<file path="src/rtl/router_input_buffer.sv">
// Credit-based router input port: DEPTH-entry flit FIFO, XY route request
// for the packet at the head, and a one-cycle credit pulse per dequeued flit.
module router_input_buffer #(
    parameter int DEPTH = 4,
    parameter int WIDTH = 20
) (
    input  logic                     clk,
    input  logic                     RST,
    input  logic [3:0]               position,
    input  logic [WIDTH-1:0]         in,
    input  logic                     vi,
    output logic                     co,
    output logic [WIDTH-1:0]         dout,
    output logic                     out_valid,
    output logic [4:0]               route_req,
    input  logic                     grant,
    output logic [$clog2(DEPTH):0]   count,
    output logic                     overflow,
    output logic                     proto_err
);
    localparam int PW = $clog2(DEPTH);
    localparam int CW = PW + 1;

    typedef enum logic {S_IDLE, S_ACTIVE} state_t;

    // dest/pos are {x[1:0], y[1:0]}; result is one-hot {L, W, S, E, N}
    function automatic logic [4:0] f_xy_route(input logic [3:0] dest, input logic [3:0] pos);
        logic [4:0] r;
        if (dest[3:2] > pos[3:2])      r = 5'b00010;
        else if (dest[3:2] < pos[3:2]) r = 5'b01000;
        else if (dest[1:0] > pos[1:0]) r = 5'b00001;
        else if (dest[1:0] < pos[1:0]) r = 5'b00100;
        else                           r = 5'b10000;
        return r;
    endfunction

    logic [WIDTH-1:0] r_mem [DEPTH];
    logic [PW-1:0]    r_wptr;
    logic [PW-1:0]    r_rptr;
    logic [CW-1:0]    r_count;
    logic [4:0]       r_route;
    logic             r_co;
    logic             r_overflow;
    logic             r_proto_err;
    state_t           r_state;

    logic [WIDTH-1:0] w_head;
    logic [1:0]       w_type;
    logic             w_valid;
    logic             w_full;
    logic             w_rd;
    logic             w_wr;
    logic             w_drop;
    logic             w_is_hdr;
    logic             w_is_tail;
    logic             w_err;
    logic [4:0]       w_head_route;

    assign w_head       = r_mem[r_rptr];
    assign w_type       = w_head[19:18];
    assign w_is_hdr     = w_type[0];
    assign w_is_tail    = (w_type == 2'b10);
    assign w_valid      = (r_count != '0);
    assign w_full       = (r_count == CW'(DEPTH));
    assign w_rd         = grant && w_valid;
    assign w_wr         = vi && (!w_full || w_rd);
    assign w_drop       = vi && w_full && !w_rd;
    assign w_head_route = f_xy_route(w_head[17:14], position);

    // A head/single while mid-packet, or a body/tail with no open packet, is a framing error
    assign w_err = w_valid && (((r_state == S_IDLE) && !w_is_hdr) ||
                               ((r_state == S_ACTIVE) && w_is_hdr));

    always_comb begin
        route_req = 5'b00000;
        if (w_valid) begin
            if (r_state == S_ACTIVE) route_req = r_route;
            else if (w_is_hdr)       route_req = w_head_route;
        end
    end

    assign dout      = w_valid ? w_head : '0;
    assign out_valid = w_valid;
    assign count     = r_count;
    assign co        = r_co;
    assign overflow  = r_overflow;
    assign proto_err = r_proto_err;

    always_ff @(posedge clk or negedge RST) begin
        if (!RST) begin
            r_wptr      <= '0;
            r_rptr      <= '0;
            r_count     <= '0;
            r_route     <= 5'b00000;
            r_co        <= 1'b0;
            r_overflow  <= 1'b0;
            r_proto_err <= 1'b0;
            r_state     <= S_IDLE;
        end else begin
            r_co <= w_rd;
            if (w_wr) r_wptr <= r_wptr + PW'(1);
            if (w_rd) r_rptr <= r_rptr + PW'(1);
            case ({w_wr, w_rd})
                2'b10:   r_count <= r_count + CW'(1);
                2'b01:   r_count <= r_count - CW'(1);
                default: r_count <= r_count;
            endcase
            if (w_drop) r_overflow  <= 1'b1;
            if (w_err)  r_proto_err <= 1'b1;
            case (r_state)
                S_IDLE: begin
                    if (w_rd && (w_type == 2'b01)) begin
                        r_route <= w_head_route;
                        r_state <= S_ACTIVE;
                    end
                end
                S_ACTIVE: begin
                    if (w_rd && (w_is_tail || w_is_hdr)) r_state <= S_IDLE;
                end
                default: r_state <= S_IDLE;
            endcase
        end
    end

    // Flit storage carries no reset; dout is masked while the FIFO is empty
    always_ff @(posedge clk) begin
        if (w_wr) r_mem[r_wptr] <= in;
    end
endmodule

</file>
<file path="config.mk">
export PLATFORM = asap7
export DESIGN_NAME = router_input_buffer
export DESIGN_NICKNAME = d
export VERILOG_FILES = /design/src/rtl/router_input_buffer.sv
export SDC_FILE = /design/constraint.sdc
export NUM_CORES = 1
export LEC_CHECK = 0
export ABC_AREA = 1
export BUFFER_PORTS_ARGS = -buffer_cell BUFx2_ASAP7_75t_R
export CAP_MARGIN = 25
export CORE_ASPECT_RATIO = 0.6
export CORE_MARGIN = 0.75
export CORE_UTILIZATION = 54
export CORNER = TC
export DETAILED_ROUTE_END_ITERATION = 16
export GPL_ROUTABILITY_DRIVEN = 0
export PLACE_DENSITY = 0.79
export SLEW_MARGIN = 20
export SYNTH_ARGS = -nofsm -noshare
export SYNTH_HDL_FRONTEND = slang
export SYNTH_SLANG_ARGS = --single-unit
</file>
<file path="constraint.sdc">
# times in ps, capacitances in fF
create_clock -name clk -period 290 [get_ports clk]
set_clock_uncertainty 15 [all_clocks]
set_input_delay 58 -clock clk [delete_from_list [all_inputs] [get_ports clk]]
set_output_delay 58 -clock clk [all_outputs]
set_load 0.5 [all_outputs]
</file>
## After elaboration in Yosys (flattened, before gate mapping)

Memory sizes are Yosys's and may differ from the RTL's.
Cells that the tools add are included.

| storage, ports and cells | value |
|---|---|
| register bits | 16 |
| memory bits (writable) | 80 |
| input bits | 28 |
| word-level logic and storage cells | 55 |
| memories kept | 1 |

Memory list:

| name | words | bits a word | rd ports | clocked after memory_dff | write ports | RTL line | text |
|---|---|---|---|---|---|---|---|
| r_mem | 4 | 20 | 1 | 0 | 1 | 37 | `logic [WIDTH-1:0] r_mem [DEPTH];` |

| cells by class | value |
|---|---|
| $add $sub $neg | 4 |
| order comparisons | 4 |
| equal/unequal tests | 5 |
| multiplexer cells | 14 |
| bitwise gates (word level) | 1 |
| reduce and logical (&&, ||, !) cells | 18 |

Operator list:

| cell | number |
|---|---|
| 2-to-1 mux 5 bit | 7 |
| 2-to-1 mux 20 bit | 1 |
| logical AND 1 bit | 9 |
| case mux 3 bit (2 select lines) | 1 |
| adder 2 x 1 -> 2 bit (second input constant) | 2 |
| equality test 2 x 1 -> 1 bit (second input constant) | 2 |
| equality test 2 bit (second input constant) | 2 |
| > comparator 2 bit | 2 |
| < comparator 2 bit | 2 |
| 2-to-1 mux 1 bit | 4 |
| adder 3 x 1 -> 3 bit (second input constant) | 1 |
| equality test 3 bit (second input constant) | 1 |
| zero test 1 bit | 3 |
| logical OR 1 bit | 3 |
| nonzero test 3 bit | 1 |
| subtractor 3 x 1 -> 3 bit (second input constant) | 1 |
| case mux 1 bit (2 select lines) | 1 |
| AND reduction 2 bit | 1 |
| nonzero test 2 bit | 1 |
| inverter 1 bit | 1 |

## Longest topological paths before layout

Gate-level depths: netlist of the first run.
An unclocked memory read counts as a cell.

| depth | value |
|---|---|
| depth after elaboration | 9 |
| mapped depth | 11 |

## Worst setup path after synthesis of the first run

OpenSTA, ideal clock, no wires.

| timing | value |
|---|---|
| kind | flip-flop to output port |
| from | register r_rptr[0] |
| to | output port route_req[4] |
| arrival | 246.3 ps |
| data required time | 217.0 ps |
| setup slack | -29.3 ps |
| cell stages (with the launch flop) | 11 |
| path buffers | 1 |
| cell sequence | DFFASRHQNx1 > INVx2 > BUFx2 > OAI21x1 > NOR2x2 > NOR2x1 > NAND2x1 > NAND2x1 > NOR2x1 > NAND2x1 > AOI21x1 |

| on the way | value |
|---|---|
| word-level cells in the longest chain between the ends | 9 |

Ends and longest elaborated chain:

| what | RTL line | text |
|---|---|---|
| start: declaration | 39 | `logic [PW-1:0] r_rptr;` |
| start signal: assignment | 102 | `if (w_rd) r_rptr <= r_rptr + PW'(1);` |
| memory (4 x 20 bit) (*) | n/a |  |
| < comparator 2 bit | 32 | `else if (dest[1:0] < pos[1:0]) r = 5'b00100;` |
| 2-to-1 mux 5 bit | 32 |  |
| 2-to-1 mux 5 bit | 31 | `else if (dest[1:0] > pos[1:0]) r = 5'b00001;` |
| 2-to-1 mux 5 bit | 30 | `else if (dest[3:2] < pos[3:2]) r = 5'b01000;` |
| 2-to-1 mux 5 bit | 29 | `if (dest[3:2] > pos[3:2]) r = 5'b00010;` |
| 2-to-1 mux 5 bit (*) | 78 | `else if (w_is_hdr) route_req = w_head_route;` |
| 2-to-1 mux 5 bit (*) | 77 | `if (r_state == S_ACTIVE) route_req = r_route;` |
| 2-to-1 mux 5 bit (*) | 76 | `if (w_valid) begin` |
| end: declaration | 15 | `output logic [4:0] route_req,` |

Every way passes the cells marked *; elsewhere a longest branch is shown, timed or not.

## Final worst setup path of the first run

| timing | value |
|---|---|
| from | register r_rptr[1] |
| to | output port route_req[0] |

| on the way | value |
|---|---|
| word-level cells in the longest chain between the ends | 8 |

Ends and longest elaborated chain:

| what | RTL line |
|---|---|
| memory (4 x 20 bit) (*) | n/a |
| > comparator 2 bit | 31 |
| 2-to-1 mux 5 bit | 31 |
| 2-to-1 mux 5 bit | 30 |
| 2-to-1 mux 5 bit | 29 |
| 2-to-1 mux 5 bit (*) | 78 |
| 2-to-1 mux 5 bit (*) | 77 |
| 2-to-1 mux 5 bit (*) | 76 |

Marks and branches as above.

==> results.cfg, run 1 <==
[status]
status = finished with violations
violations = setup timing

[layout]
multiInputGateArea_um2 = 40.68
register_area_um2 = 29.39
fin_area_um2 = 97.90
num-nets-final = 777
nFillCells = 559
drive_gt1_frac = 0.5027
num_antenna_cells = 0
final_util = 0.7346
area_growth_pct = 34.43

[clock_network]
cts_num_sinks = 96
cts.path.max_buffers = 2
cts_tree = done
clock_latency_ps = 67
cts.htree.levels = 3
cts_buffers = 9
clockRootBuffer = BUFx4
clkTransAtPathRegs_ps = 30

[job]
cap_violations = 0

[detailed_routing]
m2Wirelength_um = 621
drc = 0
detail_route.vias_per_cell = 7.106
wl_m3_um = 870
drtPass1Iterations = 4
avgRoutedWirePerCell_um = 2.151
drt_wl_total_um = 1764
via_count = 5827
antenna_left = 0
wl_m4_um = 222
drtIter0Drc = 73

[worst_setup_path]
critPathLaunch = r_rptr[1]
required_ps = 217
crit_family = simple AND/OR/NAND/NOR gates
cp_common_cell = AOI21x1
end_kind = primary output
r2r_slack_ps = -48
path_buf_inv = 2
worstRegToRegCells = 10
startpoint_type = flip-flop
arrival_ps = 348
cp_max_fo = 13
slowest_stage = DFFASRHQNx1
critical_path_class = flip-flop to primary output
worstReg2RegStart = count[0]
regToRegEndpoint = r_mem[1][16]
path_cells = BUFx3 > OR2x2 > AOI21x1 > OAI21x1 > NAND2x1 > NOR2x2 > NAND3x1 > AOI21x1 > BUFx2
slowest_delay_ps = 69

[floorplanning]
die_w_um = 16.49
start_util = 0.5464
core.rowCount = 33
die_area_um2 = 173.1
die_h_um = 10.50
ios = 60
core-area_um2 = 133.3

[timing]
fin_crit_ps = 420.8
fin_crit_sh = 1.451
fin_tns_setup_ps = -5709
hold_viol_final = 0
fin_ws_ps = -130.8
setup_violations = 118
slew_headroom = 0.7487
worst_pin_slew_ps = 80.42
fmax_ghz = 2.377
final_max_slew_viol_count = 0
rsz0062_at_grt = yes

[yosys]
ys_seq_area_frac = 0.4036
synth-main-ff-cell = DFFHQNx1
synth-seq-cells = 96
ys_warn_count = 1
synth_cell_types = 29
synth_cells = 553
avgSynthCellArea_um2 = 0.1317
async_flop_share = 0.1667
syn_area_um2 = 72.83

[grt]
grt_pass1_vias = 4941
grt_max_degree = 27
overflow = 0
grt_pass1_wl_um = 2278
grt_usage = 0.1021

[placed_design]
numPortBuffers = 59
dpl_cell_area_um2 = 83.03
hpwlAfterDp_um = 1008

[power_and_ir_drop]
fin_total_pwr_uw = 3077
leakage_uw = 0.09022
cellPowerDensity_nw_per_um2 = 31430
ir_drop_mv = 8.955

[worst_hold_path]
min_path_type = input port to async pin
==> worst max path at each step <==
stage | cells after the start | slack, ps | endpoint
3_5_place_dp | 9 | -54 | route_req[0]
4_1_cts | 11 | -122 | route_req[4]
3_3_place_gp | 9 | -51 | route_req[2]
6_report | 9 | -131 | route_req[0]
5_1_grt | 9 | -146 | route_req[0]
2_1_floorplan | 8 | -19 | route_req[4]
==> stage by stage <==
step	hold WS, ps	worst slack (ps)	instances
6_report	9.257	-130.8	820
5_1_grt	6.656	-145.9	820
4_1_cts	0.009201	-121.6	761
3_5_place_dp	41.77	-54.12	726
3_3_place_gp	40.54	-51.05	726
2_1_floorplan	21.84	-19.31	568
==> cell families after synthesis <==
group           share of synthesized area
simple gates                       0.2194
buf+inv                           0.07127
other cells                     0.0006006
flops                              0.4036
compound gates                     0.2897
xor+xnor                          0.01542
==> final cells by class <==
type / instances / share of cell area
Tap cell: 66 / 0.01966
Inverter: 38 / 0.01936
Clock inverter: 2 / 0.002234
Clock buffer: 14 / 0.01772
Sequential cell: 96 / 0.3002
Tie cell: 16 / 0.007148
Timing Repair inverter: 1 / 0.0008935
Timing Repair Buffer: 202 / 0.2173
Multi-Input combinational cell: 385 / 0.4155
==> report_power, final <==
group | leakage (µW) | internal (µW) | switching, µW
logic | 0.0669 | 1090 | 869
registers | 0.0209 | 707 | 163
clock network | 0.00248 | 114 | 138
total | 0.0902 | 1910 | 1170
==> worst register-to-register path: cells and delay by family (launching register included) <==
family / cells / stage delay [ps]
buf+inv: 3 / 69
compound gates: 1 / 26
simple gates: 6 / 153
flops: 1 / 72
==> layout by cell type, fill, tap and decap left out, drive strengths merged <==
cell type    n
DFFHQN      80
BUF        216
DFFASRHQN   16
NOR3         1
XOR2         7
TIEHI       16
OAI22        1
NAND2      111
OA21        79
AND2         6
AND3         3
OR2          3
AO21        68
NOR2        39
INV         41
OAI21       26
OR3          4
NAND3        4
AOI21       33
==> Yosys cell counts, types with 4 or more instances <==
library cell,instances,area share
AO21x1,64,0.077
BUFx6f,4,0.0080
NAND2x2,5,0.010
DFFASRHQNx1,16,0.083
XOR2x2,7,0.015
NAND3x1,4,0.0088
BUFx3,10,0.012
AO21x2,4,0.0056
NOR2x2,5,0.010
DFFHQNx1,80,0.32
BUFx2,16,0.016
NAND2x1,106,0.13
OAI21x1,26,0.042
OA21x2,79,0.11
NOR2x1,34,0.041
AOI21x1,33,0.053
AND2x2,5,0.0060
INVx1,34,0.020
==> sequential cells by signal, indices dropped and copies added, names as in the netlist <==
register,flops
r_route,5
r_state,1
r_mem,80
count,3
r_rptr,2
overflow,1
r_wptr,2
proto_err,1
co,1
==> per-layer routing <==
layer / share of wire / vias to the layer above / GRT usage
M6: 0 / 3 / 0
M7: 0.0017 / - / 0
M4: 0.13 / 66 / 0.03079
M1: - / 2186 / -
M5: 0.027 / 3 / 0.02640
M3: 0.49 / 447 / 0.1923
M2: 0.35 / 3122 / 0.2506
==> repair_timing <==
| action | in CTS | in global routing |
|---|---|---|
| hold endpoints to repair | 39 | 44 |
| setup buffers | 9 | 32 |
| gates resized for setup | 28 | 124 |
| setup endpoints to repair | 33 | 116 |
| pin swaps | 15 | 42 |
| hold buffers | 11 | 13 |
| cloned | 0 | 18 |
(Power assumes the default switching activity.)
==> run 2, diff against run 1 <==
Settings changed: ABC_AREA 1 to 0, CORE_UTILIZATION 54 to 53, PLACE_DENSITY 0.79 to 0.78.
==> results.cfg, run 2 <==
[worst_setup_path]
slowest_delay_ps = 74
path_cells = BUFx3 > AND2x2 > AO211x2 > AND2x2 > MAJx2 > AO32x2 > BUFx3
required_ps = 217
worstRegToRegCells = 7
cp_max_fo = 5
critical_path_class = flip-flop to primary output
crit_family = flip-flops
r2r_slack_ps = -31
path_buf_inv = 2
worstReg2RegStart = r_rptr[1]
startpoint_type = flip-flop
regToRegEndpoint = r_route[4]
arrival_ps = 335
slowest_stage = DFFASRHQNx1
end_kind = primary output

[yosys]
avgSynthCellArea_um2 = 0.1311
synth_cells = 537
ys_seq_area_frac = 0.4175
yosys-top-cells-count = DFFHQNx1 (80), AO21x1 (73), INVx1 (60)
synth_cell_types = 38
ys_warn_count = 1
post-synth-top-count-cell = DFFHQNx1
syn_area_um2 = 70.41
netlist_top_cells_area = DFFHQNx1 (33%), AO21x1 (9.1%), DFFASRHQNx1 (8.6%)
synth_top_area_share = 0.3313
synth-seq-cells = 96
async_flop_share = 0.1667
synth-main-ff-cell = DFFHQNx1
yosysTopAreaCell = DFFHQNx1

[placed_design]
hpwlAfterDp_um = 1016
dpl_cell_area_um2 = 79.21
numPortBuffers = 59
dp_slack_ps = -41.94
dpl.cell_count = 694

[grt]
grt_pass1_vias = 4928
grt_max_degree = 32
grt_usage = 0.1066
grt_pass1_wl_um = 2329
overflow = 0

[job]
cap_violations = 0

[clock_network]
cts.htree.levels = 3
cts_num_sinks = 96
cts.path.max_buffers = 2
clkTransAtPathRegs_ps = 31
clockRootBuffer = BUFx4
cts_tree = done
clock_latency_ps = 67
cts_buffers = 9

[power_and_ir_drop]
ir_drop_mv = 10.11
cellPowerDensity_nw_per_um2 = 30360
leakage_uw = 0.07701

[detailed_routing]
antenna_left = 0
wl_m4_um = 198
drtPass1Iterations = 4
avgRoutedWirePerCell_um = 2.032
wl_m3_um = 716
drt_wl_total_um = 1532
m2Wirelength_um = 588
via_count = 5370
drtIter0Drc = 121
drc = 0
detail_route.vias_per_cell = 7.122

[timing]
rsz0062_at_grt = yes
fin_crit_sh = 1.406
hold_viol_final = 0
worst_pin_slew_ps = 81.71
fin_crit_ps = 407.8
fmax_ghz = 2.452
final_max_slew_viol_count = 0
setup_violations = 32
fin_ws_ps = -117.8
slew_headroom = 0.7447

[layout]
final_cell_mix = DFFHQNx1 (80), AO21x1 (73), BUFx2 (73)
largest_reg_flops = 80
final_util = 0.6870
fin_cells = 754
fin_area_um2 = 88.15
top_register = r_mem
drive_gt1_frac = 0.4768
num-nets-final = 713
mostFrequentLayoutCell = DFFHQNx1
num_antenna_cells = 0
area_growth_pct = 25.20

[floorplanning]
ios = 60
die_h_um = 10.43
die_area_um2 = 170.8
core.rowCount = 32
start_util = 0.5488
core-area_um2 = 128.3
die_w_um = 16.38

[worst_hold_path]
min_path_type = input port to async pin

[status]
status = finished with violations
violations = setup timing
==> run 2: cell types whose count changed in the layout (fill, tap and decap cells not counted), moves of 19 or more <==
cell	change
BUFx6f	-19
BUFx3	-35
AOI21x1	-33
INVx1	+27
OAI21x1	-20
OA21x2	-50
AND2x2	+38
NAND2x1	-21
OA211x2	+36
NAND2x2	-40
==> run 2: routing by layer <==
metal / GRT usage / vias up / share of wire
M1: - / 2060 / -
M2: 0.2576 / 2902 / 0.38
M3: 0.2066 / 362 / 0.47
M4: 0.03425 / 46 / 0.13
M5: 0.02100 / 0 / 0.018
M6: 0 / 0 / 0
M7: 0 / - / 0
==> run 2: timing repair <==
action,4_1_cts,5_1_grt
hold buffers,17,5
gates cloned,3,4
setup buffers,14,4
resized for setup,37,26
pin swaps,5,5
setup endpoints to repair,48,75
hold endpoints to repair,41,8
==> run 2: logic make-up after synthesis <==
family | after synthesis | share of synthesized area
flops | 96 | 0.4175
buf+inv | 93 | 0.07993
xor+xnor | 5 | 0.01139
other cells | 1 | 0.0006212
compound gates | 171 | 0.2634
simple gates | 167 | 0.2197
fa+ha+maj | 4 | 0.007455
==> run 2: layout make-up <==
| type | instances | area (µm²) |
|---|---|---|
| fillers | 606 | 40.15 |
| multi-input cells | 347 | 35.95 |
| flip-flops and latches | 96 | 29.39 |
| repair buffers | 153 | 14.59 |
| inverters | 62 | 2.872 |
| clock buffers | 12 | 1.910 |
| well taps | 64 | 1.866 |
| clock inverters | 4 | 0.8602 |
| tie cells | 16 | 0.6998 |
==> run 2: stage by stage <==
stage	hold WS, ps	power, µW	setup TNS, ps
after floorplan	21.84	1898	-177.3
after global placement	38.51	2183	-404.8
after detailed placement	38.80	2204	-473.5
after CTS	0.04145	2636	-2613
after global routing	7.695	2768	-2837
final	11.21	2677	-2493
==> run 2: power by group <==
group	total (µW)	switching (µW)	leakage [µW]	internal [µW]
sequential	838	119	0.0211	719
clock	286	145	0.00319	141
combinational	1550	667	0.0528	886
==> run 2: worst reg2reg max path, stage delays in order (launching register included) <==
cell and delay [ps]:
DFFASRHQNx1 65, INVx1 24, BUFx3 26, BUFx3 24
OA211x2 45, OR3x2 49, NOR2x2 29, AO31x2 28
==> run 2: worst max-delay path by stage <==
stage / from / to / depth (start not counted)
after floorplan: r_rptr[0] / route_req[0] / 6
after global placement: r_rptr[0] / route_req[2] / 7
after detailed placement: r_rptr[0] / route_req[2] / 7
after CTS: r_rptr[0] / route_req[0] / 7
after global routing: r_rptr[0] / route_req[0] / 7
final: r_rptr[0] / route_req[2] / 7
